**src/rtl/colision_puntaje_pkg.sv**
```systemverilog
// Shared definitions for the hero game blocks: top-level state codes,
// hero action codes, default game constants and the FSM state type.
package heroe_pkg;

  localparam logic [2:0] OFF  = 3'd0;
  localparam logic [2:0] WLCM = 3'd1;
  localparam logic [2:0] CH   = 3'd2;
  localparam logic [2:0] GAME = 3'd3;
  localparam logic [2:0] WL   = 3'd4;
  localparam logic [2:0] PA   = 3'd5;

  localparam logic [1:0] ACC_SUELO  = 2'b00;
  localparam logic [1:0] ACC_SALTO  = 2'b01;
  localparam logic [1:0] ACC_AGACHE = 2'b10;

  localparam logic [1:0] VIDAS_INI_DEF = 2'd3;
  localparam logic [7:0] META_BCD_DEF  = 8'h20;

  typedef enum logic [1:0] {
    ST_IDLE,
    ST_ESPERA,
    ST_VENTANA,
    ST_PAUSA
  } fsm_t;

  // Type 0 (ground obstacle) must be jumped, type 1 (overhead) must be ducked.
  function automatic logic accion_ok(input logic tipo, input logic [1:0] acc);
    return tipo ? (acc == ACC_AGACHE) : (acc == ACC_SALTO);
  endfunction

endpackage

```
**src/rtl/colision_puntaje_if.sv**
```systemverilog
// Signal bundle between the game top level / obstacle generator and the
// collision-and-score judge.
interface colision_puntaje_if;
  logic [2:0]  presente;
  logic [20:0] display_obs;
  logic [3:0]  tipo_obs;
  logic [1:0]  accion;
  logic        choque;
  logic        esquivado;
  logic        gano;
  logic        perdio;
  logic [1:0]  vidas;
  logic [7:0]  puntaje;

  modport slave (
    input  presente, display_obs, tipo_obs, accion,
    output choque, esquivado, gano, perdio, vidas, puntaje
  );

  modport master (
    output presente, display_obs, tipo_obs, accion,
    input  choque, esquivado, gano, perdio, vidas, puntaje
  );
endinterface

```
**src/rtl/colision_puntaje_contador_bcd2.sv**
```systemverilog
// Two-digit BCD counter, saturating at 99, with synchronous clear (priority)
// and increment; also exposes the value an increment would produce.
module contador_bcd2
  import heroe_pkg::*;
(
  input  logic       clk,
  input  logic       rst_n,
  input  logic       i_clr,
  input  logic       i_inc,
  output logic [7:0] o_valor,
  output logic [7:0] o_siguiente
);

  logic [7:0] r_valor;
  logic [7:0] w_sig;

  always_comb begin
    w_sig = r_valor;
    if (r_valor == 8'h99) begin
      w_sig = 8'h99;
    end else if (r_valor[3:0] >= 4'd9) begin
      w_sig = {r_valor[7:4] + 4'd1, 4'd0};
    end else begin
      w_sig = {r_valor[7:4], r_valor[3:0] + 4'd1};
    end
  end

  always_ff @(posedge clk or negedge rst_n) begin
    if (!rst_n) begin
      r_valor <= 8'h00;
    end else if (i_clr) begin
      r_valor <= 8'h00;
    end else if (i_inc) begin
      r_valor <= w_sig;
    end
  end

  assign o_valor     = r_valor;
  assign o_siguiente = w_sig;

endmodule

```
**src/rtl/colision_puntaje.sv**
```systemverilog
// Collision judge: shadows the obstacle type per display digit, opens a timed
// window when an obstacle reaches digit 0 and scores the hero's reaction.
module colision_puntaje
  import heroe_pkg::*;
#(
  parameter logic [23:0] VENTANA   = 24'd6750000,
  parameter logic [1:0]  VIDAS_INI = VIDAS_INI_DEF,
  parameter logic [7:0]  META_BCD  = META_BCD_DEF
) (
  input  logic               clk,
  input  logic               rst_n,
  colision_puntaje_if.slave  bus
);

  logic [20:0] r_d_q;
  logic [20:0] r_d_qq;
  logic [3:0]  r_tp_q;
  logic [2:0]  r_pr_q;

  logic        r_o2, r_o1, r_o0;
  logic        r_t2, r_t1, r_t0;

  fsm_t        r_estado, w_estado_next;
  fsm_t        r_guardado, w_guardado_next;
  logic [23:0] r_cnt, w_cnt_next;

  logic        r_choque, r_esq, r_gano, r_perdio;
  logic [1:0]  r_vidas;

  logic        w_en_juego, w_pausa, w_ev, w_llegada, w_ok;
  logic        w_choque, w_esq, w_recarga, w_limpiar;
  logic [1:0]  w_vidas_dec;
  logic [7:0]  w_puntaje, w_puntaje_sig;
  logic        w_unused_tp;

  always_ff @(posedge clk or negedge rst_n) begin
    if (!rst_n) begin
      r_d_q  <= '0;
      r_d_qq <= '0;
      r_tp_q <= '0;
      r_pr_q <= OFF;
    end else begin
      r_d_q  <= bus.display_obs;
      r_d_qq <= r_d_q;
      r_tp_q <= bus.tipo_obs;
      r_pr_q <= bus.presente;
    end
  end

  assign w_en_juego  = (r_pr_q == GAME);
  assign w_pausa     = (r_pr_q == PA);
  assign w_ev        = w_en_juego && (r_d_q != r_d_qq);
  assign w_llegada   = w_ev && r_o1;
  assign w_ok        = accion_ok(r_t0, bus.accion);
  assign w_unused_tp = ^r_tp_q[3:1];

  // The generator already shows the next type by the time an obstacle lands,
  // so each digit carries the type it was spawned with.
  always_ff @(posedge clk or negedge rst_n) begin
    if (!rst_n) begin
      {r_o2, r_o1, r_o0} <= 3'b000;
      {r_t2, r_t1, r_t0} <= 3'b000;
    end else if (w_limpiar) begin
      {r_o2, r_o1, r_o0} <= 3'b000;
      {r_t2, r_t1, r_t0} <= 3'b000;
    end else if (w_ev) begin
      r_o2 <= (r_d_q[20:14] != 7'd0);
      r_t2 <= r_tp_q[0];
      r_o1 <= r_o2;
      r_t1 <= r_t2;
      r_o0 <= r_o1;
      r_t0 <= r_t1;
    end
  end

  always_ff @(posedge clk or negedge rst_n) begin
    if (!rst_n) begin
      r_estado   <= ST_IDLE;
      r_guardado <= ST_ESPERA;
      r_cnt      <= '0;
    end else begin
      r_estado   <= w_estado_next;
      r_guardado <= w_guardado_next;
      r_cnt      <= w_cnt_next;
    end
  end

  always_comb begin
    w_estado_next   = r_estado;
    w_guardado_next = r_guardado;
    w_cnt_next      = r_cnt;
    w_choque        = 1'b0;
    w_esq           = 1'b0;
    w_recarga       = 1'b0;
    w_limpiar       = 1'b0;
    case (r_estado)
      ST_IDLE: begin
        w_cnt_next = '0;
        if (w_en_juego) begin
          w_recarga     = 1'b1;
          w_estado_next = ST_ESPERA;
        end else begin
          w_limpiar = 1'b1;
        end
      end
      ST_ESPERA, ST_VENTANA: begin
        if (w_pausa) begin
          w_guardado_next = r_estado;
          w_estado_next   = ST_PAUSA;
        end else if (!w_en_juego) begin
          w_estado_next = ST_IDLE;
          w_limpiar     = 1'b1;
          w_cnt_next    = '0;
        end else if (r_estado == ST_ESPERA) begin
          if (w_llegada) begin
            w_cnt_next    = VENTANA - 24'd1;
            w_estado_next = ST_VENTANA;
          end
        end else if (w_llegada) begin
          // A newcomer closes the open window and immediately starts its own.
          w_esq      = w_ok;
          w_choque   = !w_ok;
          w_cnt_next = VENTANA - 24'd1;
        end else if (w_ok) begin
          w_esq         = 1'b1;
          w_cnt_next    = '0;
          w_estado_next = ST_ESPERA;
        end else if (r_cnt == 24'd0) begin
          w_choque      = 1'b1;
          w_estado_next = ST_ESPERA;
        end else begin
          w_cnt_next = r_cnt - 24'd1;
        end
      end
      ST_PAUSA: begin
        if (w_en_juego) begin
          w_estado_next = r_guardado;
        end else if (!w_pausa) begin
          w_estado_next = ST_IDLE;
          w_limpiar     = 1'b1;
          w_cnt_next    = '0;
        end
      end
      default: begin
        w_estado_next = ST_IDLE;
      end
    endcase
  end

  contador_bcd2 u_puntaje (
    .clk         (clk),
    .rst_n       (rst_n),
    .i_clr       (w_recarga),
    .i_inc       (w_esq),
    .o_valor     (w_puntaje),
    .o_siguiente (w_puntaje_sig)
  );

  assign w_vidas_dec = (r_vidas == 2'd0) ? 2'd0 : r_vidas - 2'd1;

  always_ff @(posedge clk or negedge rst_n) begin
    if (!rst_n) begin
      r_vidas  <= VIDAS_INI;
      r_choque <= 1'b0;
      r_esq    <= 1'b0;
      r_gano   <= 1'b0;
      r_perdio <= 1'b0;
    end else begin
      if (w_recarga) begin
        r_vidas <= VIDAS_INI;
      end else if (w_choque) begin
        r_vidas <= w_vidas_dec;
      end
      r_choque <= w_choque;
      r_esq    <= w_esq;
      r_gano   <= w_esq && (w_puntaje_sig == META_BCD);
      r_perdio <= w_choque && (w_vidas_dec == 2'd0);
    end
  end

  assign bus.choque    = r_choque;
  assign bus.esquivado = r_esq;
  assign bus.gano      = r_gano;
  assign bus.perdio    = r_perdio;
  assign bus.vidas     = r_vidas;
  assign bus.puntaje   = w_puntaje;

endmodule

```
**src/flat_wrapper.sv**
```systemverilog
// flat-port wrapper written by rule: the top's interface ports become plain ports
module colision_puntaje_flat import heroe_pkg::*;
#(
  parameter logic [23:0] VENTANA   = 24'd6750000,
  parameter logic [1:0]  VIDAS_INI = VIDAS_INI_DEF,
  parameter logic [7:0]  META_BCD  = META_BCD_DEF
)
  (clk, rst_n, bus_presente, bus_display_obs, bus_tipo_obs, bus_accion, bus_choque, bus_esquivado, bus_gano, bus_perdio, bus_vidas, bus_puntaje);
  colision_puntaje_if bus_i ();
  input  logic clk;
  input  logic rst_n;
  input wire logic [$bits(bus_i.presente)-1:0] bus_presente;
  input wire logic [$bits(bus_i.display_obs)-1:0] bus_display_obs;
  input wire logic [$bits(bus_i.tipo_obs)-1:0] bus_tipo_obs;
  input wire logic [$bits(bus_i.accion)-1:0] bus_accion;
  output wire logic [$bits(bus_i.choque)-1:0] bus_choque;
  output wire logic [$bits(bus_i.esquivado)-1:0] bus_esquivado;
  output wire logic [$bits(bus_i.gano)-1:0] bus_gano;
  output wire logic [$bits(bus_i.perdio)-1:0] bus_perdio;
  output wire logic [$bits(bus_i.vidas)-1:0] bus_vidas;
  output wire logic [$bits(bus_i.puntaje)-1:0] bus_puntaje;
  assign bus_i.presente = bus_presente;
  assign bus_i.display_obs = bus_display_obs;
  assign bus_i.tipo_obs = bus_tipo_obs;
  assign bus_i.accion = bus_accion;
  assign bus_choque = bus_i.choque;
  assign bus_esquivado = bus_i.esquivado;
  assign bus_gano = bus_i.gano;
  assign bus_perdio = bus_i.perdio;
  assign bus_vidas = bus_i.vidas;
  assign bus_puntaje = bus_i.puntaje;
  colision_puntaje #(.VENTANA(VENTANA), .VIDAS_INI(VIDAS_INI), .META_BCD(META_BCD)) u_core (.clk(clk), .rst_n(rst_n), .bus(bus_i));
endmodule
```
**config.mk**
```make
export PLATFORM = asap7
export DESIGN_NAME = colision_puntaje_flat
export DESIGN_NICKNAME = d
export VERILOG_FILES = /design/src/rtl/colision_puntaje_pkg.sv /design/src/rtl/colision_puntaje_if.sv /design/src/rtl/colision_puntaje_contador_bcd2.sv /design/src/rtl/colision_puntaje.sv /design/src/flat_wrapper.sv
export SDC_FILE = /design/constraint.sdc
export NUM_CORES = 1
export LEC_CHECK = 0
export ABC_AREA = 1
export BUFFER_PORTS_ARGS = -buffer_cell BUFx2_ASAP7_75t_R
export CORE_ASPECT_RATIO = 0.6
export CORE_MARGIN = 1
export CORE_UTILIZATION = 65
export CORNER = TC
export CTS_BUF_LIST = BUFx8_ASAP7_75t_R
export CTS_CLUSTER_DIAMETER = 40
export DETAILED_ROUTE_END_ITERATION = 8
export PLACE_DENSITY = 0.87
export REMOVE_ABC_BUFFERS = 1
export SYNTH_ARGS = -nofsm -noshare
export SYNTH_HDL_FRONTEND = slang
export SYNTH_SLANG_ARGS = --single-unit
export TNS_END_PERCENT = 50
```
**constraint.sdc**
```tcl
# times in ps, capacitances in fF
create_clock -name clk -period 1156 [get_ports clk]
set_clock_uncertainty 20 [all_clocks]
set_input_delay 57.8 -clock clk [delete_from_list [all_inputs] [get_ports clk]]
set_output_delay 57.8 -clock clk [all_outputs]
set_load 1 [all_outputs]
```
Word-level counts from Yosys, hierarchy flattened
Cells that the tools add are included.
Widths: inputs -> output; s select.

cells by class
  add/subtract/negate cells = 4
  $lt $le $gt $ge = 1
  eq/ne operators = 20
  muxes and demuxes = 59
  reduce and logical (&&, ||, !) cells = 17

operator list
  cell                   count
  $mux 24                9
  $pmux 24 s3            1
  $mux 8                 4
  $mux 1                 30
  $mux 2                 13
  $logic_not 24->1       1
  $sub 24x1->24 const B  1
  $ne 21x21->1           1
  $ne 5x5->1 const B     3
  $reduce_and 5->1       2
  $add 4x1->4 const B    2
  $eq 8x6->1 const B     1
  $eq 8x8->1 const B     1
  $reduce_bool 7->1      1
  $eq 2x2->1 const B     3
  $logic_not 2->1        3
  $ne 2x2->1 const B     3
  $ne 6x6->1 const B     1
  $pmux 2 s3             1
  $reduce_bool 2->1      3
  $eq 2x1->1 const B     2
  $ge 4x4->1 const B     1
  $logic_and 1x1->1      4
  $ne 4x4->1 const B     1
  9 further kinds        9

word-level totals
  register bits after elaboration = 93
  bits of input ports = 32
  output and inout port bits = 14
  word-level logic and storage cells = 119

Depth between registers and ports, before layout
Gate-level depths: netlist of run 1.

  word-level depth = 10
  mapped depth = 12
  gate-level depth less buffers = 12

By module
Synthesis of run 1 repeated with hierarchy kept, for this count alone.

unflattened totals
  cells, all modules = 544
  area, all modules = 78.732 sq um

modules (own cells, without submodules)
  module            times used  cells each  area each (sq um)  seq. area each (sq um)
  colision_puntaje  1           460         68.963             32.222
  contador_bcd2     1           84          9.769              3.033

Worst setup path after synthesis of run 1
OpenSTA, ideal clock, no wires.

  kind = register to register
  from = reg u_core.r_cnt[0]
  to = reg u_core.r_cnt[13]
  library setup time = 26.5 ps
  arrival = 347.5 ps
  required time = 1109.5 ps
  path slack = 762.0 ps
  stages on the path, launching flop included = 13
  path buffers = 1
  clock period less this slack = 394.0 ps
  cell sequence = DFFASRHQNx1 -> NAND2x1 -> NOR3x1 -> NAND2x2 -> NOR2x1 -> NAND2x1 -> NOR2x1 -> NAND2x1 -> NOR2x1 -> NAND3x1 -> NAND2x2 -> BUFx6f -> OAI21x1

between the ends
  word-level cells in the longest chain between the ends = 8
  elaborated cells on any way between the ends = 11
  classes of those cells = 1 x add/sub; 1 x eq/ne; 7 x mux; 2 x reduce/logical

RTL lines
  element                 line                     source
  from (decl)             colision_puntaje.sv:25   logic [23:0] r_cnt, w_cnt_next;
  from (signal assigned)  colision_puntaje.sv:84   r_cnt <= w_cnt_next;
  $sub 24x1->24           colision_puntaje.sv:132  w_cnt_next = r_cnt - 24'd1;
  $mux 24                 colision_puntaje.sv:128  end else if (r_cnt == 24'd0) begin
  $mux 24                 colision_puntaje.sv:124  end else if (w_ok) begin
  $mux 24                 colision_puntaje.sv:119  end else if (w_llegada) begin
  $mux 24                 colision_puntaje.sv:114  end else if (r_estado == ST_ESPERA) begin
  $mux 24                 colision_puntaje.sv:110  end else if (!w_en_juego) begin
  $mux 24                 colision_puntaje.sv:107  if (w_pausa) begin
  $pmux 24 s3             colision_puntaje.sv:96   case (r_estado)

Several ways; a longest one is shown, not always the timed one. The select of a mux whose other input is x is not followed.
A chain may end at the register's enable or synchronous reset.

Final worst setup path of run 1
  from = reg u_core.r_pr_q[0]
  to = reg u_core.r_cnt[4]

between the ends
  word-level cells in the longest chain between the ends = 8
  elaborated cells on any way between the ends = 15
  classes of those cells = 7 x eq/ne; 5 x mux; 3 x reduce/logical

RTL lines
  element                 line                     source
  from (decl)             colision_puntaje.sv:18   logic [2:0] r_pr_q;
  from (signal assigned)  colision_puntaje.sv:46   r_pr_q <= bus.presente;
  $eq 3x2->1              colision_puntaje.sv:50   assign w_en_juego = (r_pr_q == GAME);
  $logic_and 1x1->1       colision_puntaje.sv:52   assign w_ev = w_en_juego && (r_d_q != r_d_qq);
  $logic_and 1x1->1       colision_puntaje.sv:53   assign w_llegada = w_ev && r_o1;
  $mux 24                 colision_puntaje.sv:119
  $mux 24                 colision_puntaje.sv:114
  $mux 24                 colision_puntaje.sv:110
  $mux 24                 colision_puntaje.sv:107
  $pmux 24 s3             colision_puntaje.sv:96

Several ways; a longest one is shown, not always the timed one. The select of a mux whose other input is x is not followed.

==> results of run 1 <==
## kinds of logic (layout without fill, tap and decap cells)
family	Yosys count	count (layout)	share of synthesized area, %
xor+xnor	36	36	7.818
compound gates	125	125	19.01
simple gates	142	142	18.72
buf+inv	102	203	6.654
flops	93	93	47.74
other cells	1	93	0.05923
## final timing paths
check / from / endpoint / slack, ps
max: u_core.r_pr_q[0]$_DFF_PN0_ / u_core.r_cnt[4]$_DFFE_PN0P_ / 632
min: rst_n / u_core.u_puntaje.o_valor[2]$_DFFE_PN0P_ / 3
max reg2reg: u_core.r_pr_q[0]$_DFF_PN0_ / u_core.r_cnt[4]$_DFFE_PN0P_ / 632
min reg2reg: u_core.r_tp_q[0]$_DFF_PN0_ / u_core.r_t2$_DFFE_PN0P_ / 32
max in group asynchronous: rst_n / u_core.r_guardado[0]$_DFFE_PN1P_ / 941
min in group clk: bus_display_obs[7] / u_core.r_d_q[7]$_DFF_PN0_ / 13
## layer usage
layer / track usage [%] / vias to the layer above / routed length, um
M1: - / 1868 / -
M4: 3.078 / 32 / 137
M5: 1.561 / 0 / 20
M3: 22.02 / 308 / 656
M2: 24.08 / 2712 / 462
M7: 0 / - / 0
M6: 0 / 0 / 0
## sequential cells by signal, summed over array words and instances, names as in the netlist, 2 cells and up
| signal | count |
|---|---|
| u_core.r_cnt | 24 |
| u_core.r_d_q | 21 |
| u_core.r_d_qq | 21 |
| u_core.u_puntaje.o_valor | 8 |
| u_core.r_pr_q | 3 |
| u_core.bus.vidas | 2 |
| u_core.r_estado | 2 |
| u_core.r_guardado | 2 |
## placed cells by master (no fill, tap or decap), types with 2 or more instances in the layout
master,instances
XOR2x2,27
XNOR2x2,9
AOI22x1,4
NAND2x2,2
AND2x2,25
INVx6,2
OAI22x1,5
NOR3x1,6
OR4x1,2
TIEHIx1,93
INVx1,91
AO21x1,23
NOR2x1,48
INVx8,2
OR3x1,2
AND4x1,3
AO32x1,7
AND3x1,6
AOI21x1,12
OAI21x1,64
BUFx3,3
NAND3x1,9
OA21x2,9
BUFx8,9
NAND2x1,35
DFFASRHQNx1,93
BUFx2,92
## repair_timing
item / 4_1_cts / 5_1_grt
hold buffers: 51 / 0
hold endpoints to repair: 52 / 0
gates resized for setup: 0 / 0
## area by class of cell
class	count	area, sq um	area share [%]
well taps	60	1.750	1.975
multi-input cells	303	33.64	37.97
tie cells	93	4.068	4.592
flip-flops and latches	93	35.25	39.80
clock buffers	9	1.575	1.777
clock inverters	7	1.298	1.465
inverters	92	4.039	4.559
repair buffers	95	6.969	7.867
## where the power goes
part / switching, mW / internal [mW]
combinational: 0.0755 / 0.0464
clock: 0.0401 / 0.0318
sequential: 0.00924 / 0.0796
## worst max-delay path: cells and delay by family, from the launching register on
| family | cells | cell delay [ps] |
|---|---|---|
| DFF | 1 | 64 |
| AOI/OAI and AO/OA | 3 | 82 |
| buffers and inverters | 3 | 92 |
| and+or+nand+nor | 3 | 236 |
## per-stage QoR
stage	cell area, sq um	hold slack, ps	util [%]	cells
6_report	88.59	3.304	79.74	752
3_3_place_gp	82.00	33.34	73.81	685
5_1_grt	88.59	4.011	79.74	752
4_1_cts	88.59	5.200	79.74	752
3_5_place_dp	82.00	33.50	73.81	685
2_1_floorplan	77.00	11.13	-	581
==> results.json, run 1 <==
{
  "nets": 719,
  "grt_pass1_wl_um": 2158,
  "setup_viol": 0,
  "syn_area_sq_um": 73.85,
  "grt_max_degree": 65,
  "seq_area_frac_synth_pct": 47.74,
  "gp_congestion": 0.5923,
  "cp.required_ps": 1172,
  "dpl.hpwl_um": 892.5,
  "initial_core_util_pct": 66.47,
  "max_stage_delay_ps": 127,
  "wl_per_cell_um": 1.698,
  "synth_ff_type": "DFFASRHQNx1",
  "portBuffers": 42,
  "drt-vias-per-instance": 6.543,
  "crit_top_cell": "INVx1",
  "clk_pin_slew_ps": 21,
  "yosys-top-cells-count": "DFFASRHQNx1, INVx1, OAI21x1",
  "drt_iter0_markers": 141,
  "remaining_drc_errors": 0,
  "yosysTopAreaCell": "DFFASRHQNx1",
  "slew_headroom_pct": 18.87,
  "arrival_ps": 540,
  "outcome": "finished, final reports clean",
  "vias": 4920,
  "postRouteAntennaNets": 0,
  "start_kind": "register",
  "synthTopCellsByArea": "DFFASRHQNx1, OAI21x1, XOR2x2, NOR2x1, INVx1",
  "synth_top_area_share_pct": 47.74,
  "clockRootBuffer": "BUFx8",
  "cts_buffers": 9,
  "cp_slowest_cell": "NOR3x1",
  "ys_warn_count": 1,
  "async_reset_ff_share_pct": 100.0,
  "drv_slew": 0,
  "cts_tree": "done",
  "drv_cap": 0,
  "first_global_vias": 4662,
  "fmax_mhz": 1910,
  "die_w_um": 15.76,
  "boundaryPins": 46,
  "syn-mean-instance-area_sq_um": 0.1480,
  "grt_setup_unrepaired": "no",
  "core_area_sq_um": 111.1,
  "ys_ff_latch": 93,
  "total_power_uw": 282.7,
  "grtUsageTotal_pct": 10.42,
  "htree_levels": 3,
  "cts_setup_buffers": 0,
  "pre_cts_ws_ps": 646.1,
  "clkLatencyLatePin_ps": 57,
  "fill_cells": 456,
  "synth_cells": 499,
  "reg2reg_depth": 9,
  "yosysUniqueCellTypes": 30,
  "cts_sinks": 93,
  "layout-drive-gt1-share_pct": 27.02,
  "hp-class": "primary input to asynchronous set/reset pin",
  "fin_setup_tns_ps": 0,
  "setup_slack_ps": 632.4,
  "fin_crit_sh_pct": 45.30,
  "drtPass1Iterations": 3,
  "path_cells": "INVx1, AND3x1, INVx1, AO21x1, NOR2x1, INVx1, NOR3x1, OAI21x1, OAI21x1",
  "leakagePower_nw": 60.62,
  "wl_um": 1277,
  "antennaDiodeCount": 0,
  "irDropWorstVdd_v": 0.001415,
  "core.rowCount": 30,
  "fin_crit_ps": 523.6,
  "p_per_area_mw_per_mm2": 3191,
  "crit_path_end_kind": "register",
  "grt_overflow": 0,
  "clockBufferDepth": 2,
  "die_y_um": 10.26,
  "path_class": "register to register",
  "worst_pin_slew_ps": 259.6,
  "worst-path-max-fanout": 24,
  "synth.most_common_cell": "DFFASRHQNx1",
  "dieArea_sq_um": 161.6,
  "finalHoldViolations": 0,
  "area_growth_pct": 19.96
}
(Power assumes the default switching activity.)
==> inputs of run 2 (changes only) <==
--- a/config.mk
+++ b/config.mk
@@ -9,12 +9,12 @@
 export BUFFER_PORTS_ARGS = -buffer_cell BUFx2_ASAP7_75t_R
 export CORE_ASPECT_RATIO = 0.6
 export CORE_MARGIN = 1
-export CORE_UTILIZATION = 65
+export CORE_UTILIZATION = 62
 export CORNER = TC
 export CTS_BUF_LIST = BUFx8_ASAP7_75t_R
 export CTS_CLUSTER_DIAMETER = 40
 export DETAILED_ROUTE_END_ITERATION = 8
-export PLACE_DENSITY = 0.87
+export PLACE_DENSITY = 0.84
 export REMOVE_ABC_BUFFERS = 1
 export SYNTH_ARGS = -nofsm -noshare
 export SYNTH_HDL_FRONTEND = slang
==> constraint.sdc (replaced) <==
# times in ps, capacitances in fF
create_clock -name clk -period 545 [get_ports clk]
set_clock_uncertainty 20 [all_clocks]
set_input_delay 27.25 -clock clk [delete_from_list [all_inputs] [get_ports clk]]
set_output_delay 27.25 -clock clk [all_outputs]
set_load 1 [all_outputs]
==> run 2 against run 1 <==
  * Sequential power increased by 110%
  * Combinational power increased by 120%
  * Utilization decreased by 2.7 points
  * Count of clock-buffer cells in the layout unchanged
  * Setup slack got worse by 530 ps
  * Total power increased by 110%
  * Sequential cell count unchanged
  * First-iteration DRC count decreased by 33%
  * Final area increased by 2.1%
  * Clock power increased by 92%
  * Critical path depth increased by 2
  * Critical path type unchanged
  * Largest power group unchanged
==> results.json, run 2 (same netlist as run 1, synthesis figures left out) <==
{
  "outcome": "finished, final reports clean",
  "gp_congestion": 0.5458,
  "cts_tree": "done",
  "vias": 4992,
  "remaining_drc_errors": 0,
  "grt_setup_unrepaired": "no",
  "wl_per_cell_um": 1.705,
  "final_common_cell": "BUFx2",
  "wl_um": 1333,
  "max_stage_delay_ps": 72,
  "final_cell_mix": "BUFx2, DFFASRHQNx1, TIEHIx1",
  "fin_crit_sh_pct": 82.10,
  "grt_max_degree": 64,
  "clockRootBuffer": "BUFx8",
  "crit_path_end_kind": "register",
  "worst-path-max-fanout": 24,
  "fin_setup_tns_ps": 0,
  "p_per_area_mw_per_mm2": 6508,
  "die_y_um": 10.45,
  "setup_slack_ps": 97.53,
  "drt_iter0_markers": 95,
  "layout-drive-gt1-share_pct": 29.72,
  "cts_setup_buffers": 0,
  "cts_hold_buffers": 76,
  "antennaDiodeCount": 0,
  "clk_pin_slew_ps": 20,
  "largest_reg_flops": 24,
  "p_sw_share_pct": 43.45,
  "path_cells": "NAND2x1, NOR3x1, NAND2x2, NOR2x1, NAND2x1, NOR2x1, NAND2x1, NOR2x1, NAND3x1, NAND2x2, OAI21x1",
  "grt_pass1_wl_um": 2213,
  "arrival_ps": 462,
  "cp_slowest_cell": "DFFASRHQNx1",
  "dpl.hpwl_um": 925.1,
  "htree_levels": 3,
  "path_class": "register to register",
  "ctsResizeCount": 0,
  "nets": 747,
  "p_seq_share_pct": 31.9,
  "intPower_uw": 332.9,
  "drtPass1Iterations": 4,
  "slew_headroom_pct": 36.48,
  "fmax_mhz": 2235,
  "boundaryPins": 46,
  "leakagePower_nw": 62.41,
  "drv_cap": 0,
  "hp-class": "primary input to register",
  "clockBufferDepth": 2,
  "drv_slew": 0,
  "pre_cts_ws_ps": 105.9,
  "grt_overflow": 0,
  "initial_core_util_pct": 62.84,
  "postRouteAntennaNets": 0,
  "largest-register": "u_core.r_cnt",
  "irDropWorstVdd_v": 0.002440,
  "cp.required_ps": 559,
  "fin_crit_ps": 447.5,
  "final_area_sq_um": 90.48,
  "drt-vias-per-instance": 6.384,
  "hold_slack_ps": 1.257,
  "placed_area_sq_um": 82.29,
  "area_growth_pct": 22.53,
  "top_regs": "u_core.r_cnt x24, u_core.r_d_q x21, u_core.r_d_qq x21",
  "start_kind": "register",
  "fill_cells": 508,
  "clkLatencyLatePin_ps": 56,
  "setup_viol": 0,
  "cts_sinks": 93,
  "core.rowCount": 31,
  "dieArea_sq_um": 168.2,
  "die_w_um": 16.09,
  "first_global_vias": 4726,
  "final_core_util_pct": 77.00,
  "finalHoldViolations": 0,
  "power.share.clock_pct": 23.5,
  "core_area_sq_um": 117.5,
  "grtUsageTotal_pct": 10.13,
  "worst_pin_slew_ps": 203.3,
  "portBuffers": 42,
  "cts_buffers": 9,
  "comb_power_share_pct": 44.6,
  "p_sw_uw": 255.9
}
## run 2: changes by cell type in the layout (fill, tap and decap cells not counted), sizes merged
| cell | previous run | this run |
|---|---|---|
| BUF | 104 | 132 |
## run 2: power by group through the flow
stage / logic [mW] / registers (mW) / clock network [mW]
global route: 0.275 / 0.189 / 0.145
CTS: 0.261 / 0.188 / 0.139
global placement: 0.247 / 0.191 / 0
detailed placement: 0.251 / 0.192 / 0
finish: 0.263 / 0.188 / 0.138
floorplan: 0.219 / 0.189 / 0
## run 2: final cells by class
| type | count | area [sq um] | area share (%) |
|---|---|---|---|
| clock buffers | 9 | 1.575 | 1.740 |
| repair buffers | 123 | 9.098 | 10.05 |
| multi-input cells | 303 | 33.64 | 37.17 |
| clock inverters | 7 | 1.006 | 1.112 |
| well taps | 62 | 1.808 | 1.998 |
| tie cells | 93 | 4.068 | 4.496 |
| flip-flops and latches | 93 | 35.25 | 38.96 |
| inverters | 92 | 4.039 | 4.463 |
## run 2: critical path: cells and delay by family (launching register included)
kind	cells	cell delay [ps]
AO/OA/AOI/OAI	1	27
AND/OR/NAND/NOR	10	297
flip-flops	1	72
## run 2: path summary, 6_finish.rpt
path | startpoint | endpoint | slack [ps] | cells past startpoint
min reg2reg | u_core.r_d_q[0]$_DFF_PN0_ | u_core.r_d_qq[0]$_DFF_PN0_ | 32 | 1
min | bus_display_obs[2] | u_core.r_d_q[2]$_DFF_PN0_ | 1 | 4
max reg2reg | u_core.r_cnt[0]$_DFFE_PN0P_ | u_core.r_cnt[10]$_DFFE_PN0P_ | 98 | 11
max | u_core.r_cnt[0]$_DFFE_PN0P_ | u_core.r_cnt[10]$_DFFE_PN0P_ | 98 | 11
max in group asynchronous | rst_n | u_core.r_d_q[20]$_DFF_PN0_ | 349 | 4
min in group asynchronous | rst_n | u_core.r_d_qq[12]$_DFF_PN0_ | 9 | 3
## run 2: layer usage
| metal | part of all wire (%) | vias up | GRT usage (%) | wire [um] |
|---|---|---|---|---|
| M7 | 0 | - | 0 | 0 |
| M6 | 0 | 0 | 0 | 0 |
| M5 | 1.4 | 0 | 1.736 | 19 |
| M4 | 11 | 28 | 2.653 | 144 |
| M3 | 52 | 310 | 21.51 | 696 |
| M2 | 35 | 2730 | 23.39 | 472 |
| M1 | - | 1924 | - | - |
## run 2: through the flow
step | std cells | power, mW
after floorplan | 581 | 0.4083
after global placement | 689 | 0.4384
after detailed placement | 689 | 0.4427
after CTS | 781 | 0.5874
after global routing | 782 | 0.6088
final | 782 | 0.5888
==> inputs of run 3 (changes only) <==
--- a/config.mk
+++ b/config.mk
@@ -5,16 +5,16 @@
 export SDC_FILE = /design/constraint.sdc
 export NUM_CORES = 1
 export LEC_CHECK = 0
-export ABC_AREA = 1
+export ABC_AREA = 0
 export BUFFER_PORTS_ARGS = -buffer_cell BUFx2_ASAP7_75t_R
 export CORE_ASPECT_RATIO = 0.6
 export CORE_MARGIN = 1
-export CORE_UTILIZATION = 62
+export CORE_UTILIZATION = 55
 export CORNER = TC
 export CTS_BUF_LIST = BUFx8_ASAP7_75t_R
 export CTS_CLUSTER_DIAMETER = 40
 export DETAILED_ROUTE_END_ITERATION = 8
-export PLACE_DENSITY = 0.84
+export PLACE_DENSITY = 0.79
 export REMOVE_ABC_BUFFERS = 1
 export SYNTH_ARGS = -nofsm -noshare
 export SYNTH_HDL_FRONTEND = slang
==> constraint.sdc (replaced) <==
# times in ps, capacitances in fF
create_clock -name clk -period 400 [get_ports clk]
set_clock_uncertainty 20 [all_clocks]
set_input_delay 20 -clock clk [delete_from_list [all_inputs] [get_ports clk]]
set_output_delay 20 -clock clk [all_outputs]
set_load 1 [all_outputs]
==> run 3 against run 2 <==
  * The flow now finishes with violations (negative hold slack)
  * Final area shrank 3.3%
  * Sequential power grew 12%
  * Setup slack lost 91 ps
  * Total power shrank 9.1%
  * Global-route usage grew 0.051 points
  * Synthesized cell count shrank 13%
  * Critical path depth shrank 3
  * Combinational power shrank 54%
  * Routed wire length grew 4.7%
  * Worst hold slack lost 9.7 ps
  * Critical path type unchanged
==> results.json, run 3 <==
{
  "yosysTopAreaCell": "DFFASRHQNx1",
  "grt_overflow": 0,
  "outcome": "finished with violations",
  "portBuffers": 42,
  "core.rowCount": 31,
  "fin_crit_sh_pct": 98.42,
  "ys_warn_count": 1,
  "vias": 5202,
  "grtUsageTotal_pct": 10.18,
  "yosys-top-cells-count": "DFFASRHQNx1, INVx1, OA21x2",
  "hp-class": "primary input to asynchronous set/reset pin",
  "synth_ff_type": "DFFASRHQNx1",
  "fin_setup_tns_ps": 0,
  "drt_iter0_markers": 135,
  "busiest_layer": "M2",
  "first_global_vias": 4732,
  "arrival_ps": 412,
  "htree_levels": 3,
  "p_per_area_mw_per_mm2": 6119,
  "die_w_um": 16.32,
  "use_m4_pct": 2.461,
  "clkLatencyLatePin_ps": 56,
  "grt_max_degree": 70,
  "synth.most_common_cell": "DFFASRHQNx1",
  "cts_buffers": 9,
  "antennaDiodeCount": 0,
  "drt-vias-per-instance": 6.863,
  "ys_ff_latch": 93,
  "setup_viol": 0,
  "drtPass1Iterations": 4,
  "cts_setup_buffers": 0,
  "clockRootBuffer": "BUFx8",
  "leakagePower_nw": 66.97,
  "syn-mean-instance-area_sq_um": 0.1564,
  "area_growth_pct": 29.26,
  "final_common_cell": "BUFx2",
  "synth_top_area_share_pct": 52.07,
  "drv_slew": 0,
  "endpoint": "u_core.r_cnt[19]$_DFFE_PN0P_",
  "nets": 723,
  "dpl.hpwl_um": 907.9,
  "core_area_sq_um": 119.3,
  "worstReg2RegStart": "u_core.r_estado[0]$_DFFE_PN0P_",
  "clockBufferDepth": 2,
  "slew_headroom_pct": 52.42,
  "largest-register": "u_core.r_cnt",
  "startpoint": "u_core.r_estado[0]$_DFFE_PN0P_",
  "worst-path-max-fanout": 13,
  "postRouteAntennaNets": 0,
  "synthTopCellsByArea": "DFFASRHQNx1, OA21x2, XNOR2x2, INVx1, AO21x1",
  "wl_m3_um": 667,
  "cts_sinks": 93,
  "path_class": "register to register",
  "layout-drive-gt1-share_pct": 40.52,
  "wirelength_m2_um": 517,
  "syn_area_sq_um": 67.71,
  "grtUsagem2_pct": 25.69,
  "violations": "negative hold slack",
  "use_m3_pct": 19.74,
  "pre_cts_ws_ps": 18.09,
  "remaining_drc_errors": 0,
  "worst_pin_slew_ps": 152.3,
  "grt_pass1_wl_um": 2267,
  "top_regs": "u_core.r_cnt x24, u_core.r_d_q x21, u_core.r_d_qq x21",
  "boundaryPins": 46,
  "drv_cap": 0,
  "clk_pin_slew_ps": 20,
  "largest_reg_flops": 24,
  "seq_area_frac_synth_pct": 52.07,
  "cp.required_ps": 418,
  "start_kind": "register",
  "gp_congestion": 0.5638,
  "wl_um": 1395,
  "cts_tree": "done",
  "finalHoldViolations": 7,
  "wl_per_cell_um": 1.840,
  "crit_path_end_kind": "register",
  "reg2reg_depth": 8,
  "yosysUniqueCellTypes": 39,
  "dieArea_sq_um": 172.9,
  "r2r_slack_ps": 6,
  "async_reset_ff_share_pct": 100.0,
  "setup_slack_ps": 6.310,
  "hold_slack_ps": -8.409,
  "ctsResizeCount": 0,
  "timing.rr.end": "u_core.r_cnt[19]$_DFFE_PN0P_",
  "fmax_mhz": 2540,
  "route.m4.wl_um": 177,
  "fin_crit_ps": 393.7,
  "initial_core_util_pct": 56.75,
  "synth_cells": 433,
  "die_y_um": 10.59,
  "final_cell_mix": "BUFx2, DFFASRHQNx1, TIEHIx1",
  "grt_setup_unrepaired": "no",
  "irDropWorstVdd_v": 0.002138
}
-- run 3: changes by cell type after synthesis, moves of 8 or more --
| cell | delta |
|---|---|
| OA211x2 | +8 |
| AND4x1 | +18 |
| NOR2x1 | -39 |
| AND2x2 | -15 |
| XOR2x2 | -27 |
| NAND3x1 | -8 |
| OAI22x1 | +9 |
| OAI21x1 | -55 |
| XNOR2x2 | +8 |
| NAND2x1 | -16 |
| INVx1 | -29 |
| OR3x1 | +16 |
| OA21x2 | +20 |
| AND3x1 | +16 |
-- run 3: timing repair --
item	CTS	global route
hold buffers	103	0
endpoints found under the hold margin	49	0
endpoints found under the setup margin	0	0
-- run 3: how the worst min path moves through the flow --
stage,to,cells after the start
5_1_grt,u_core.bus.esquivado$_DFF_PN0_,4
3_5_place_dp,u_core.r_d_q[17]$_DFF_PN0_,1
2_1_floorplan,u_core.bus.vidas[0]$_DFFE_PN1P_,0
6_report,u_core.r_d_qq[2]$_DFF_PN0_,4
3_3_place_gp,u_core.r_d_q[6]$_DFF_PN0_,1
4_1_cts,u_core.r_d_qq[4]$_DFF_PN0_,4
-- run 3: area by class of cell --
class                           instances  area, sq um
Sequential cell                        93        35.25
Fill cell                             528        31.80
Multi-Input combinational cell        256        27.56
Timing Repair Buffer                  174        13.18
Tie cell                               93        4.068
Inverter                               64        2.829
Tap cell                               62        1.808
Clock buffer                           10        1.750
Clock inverter                          6        1.079
-- run 3: worst max-delay path, cell delays in order (launching register included) --
cell and delay [ps]:
DFFASRHQNx1 67, BUFx3 33, INVx2 23, OA21x2 34, OR4x1 44, OAI22x1 53
BUFx3 40, AND5x1 41, AO21x2 18
-- run 3: stage by stage --
stage | std cells | util (%) | total power [mW] | instance area, sq um
CTS | 758 | 73.35 | 0.5344 | 87.52
finish | 758 | 73.35 | 0.5355 | 87.52
global placement | 639 | 64.69 | 0.3164 | 77.19
floorplan | 506 | - | 0.2894 | 69.71
detailed placement | 639 | 64.69 | 0.3184 | 77.19
global route | 758 | 73.35 | 0.5499 | 87.52
-- run 3: power by group --
part           switching, mW  internal (mW)
Sequential           0.00929          0.201
Combinational         0.0615         0.0607
Clock                  0.108         0.0954
Total                  0.179          0.357
-- run 3: cell families after synthesis --
logic type                Yosys count  synth area share (%)
and+or+nand+nor                   122                 17.36
other                               1               0.06460
xor gates and xnor gates           18                 4.285
AOI/OAI and AO/OA                 116                 19.06
DFF                                93                 52.07
buffers and inverters              83                 7.171
-- run 3: per-layer routing --
metal | share of wire, % | up-vias
M1 | - | 1909
M4 | 13 | 37
M5 | 2.3 | 0
M2 | 37 | 2846
M7 | 0 | -
M6 | 0 | 0
M3 | 48 | 410
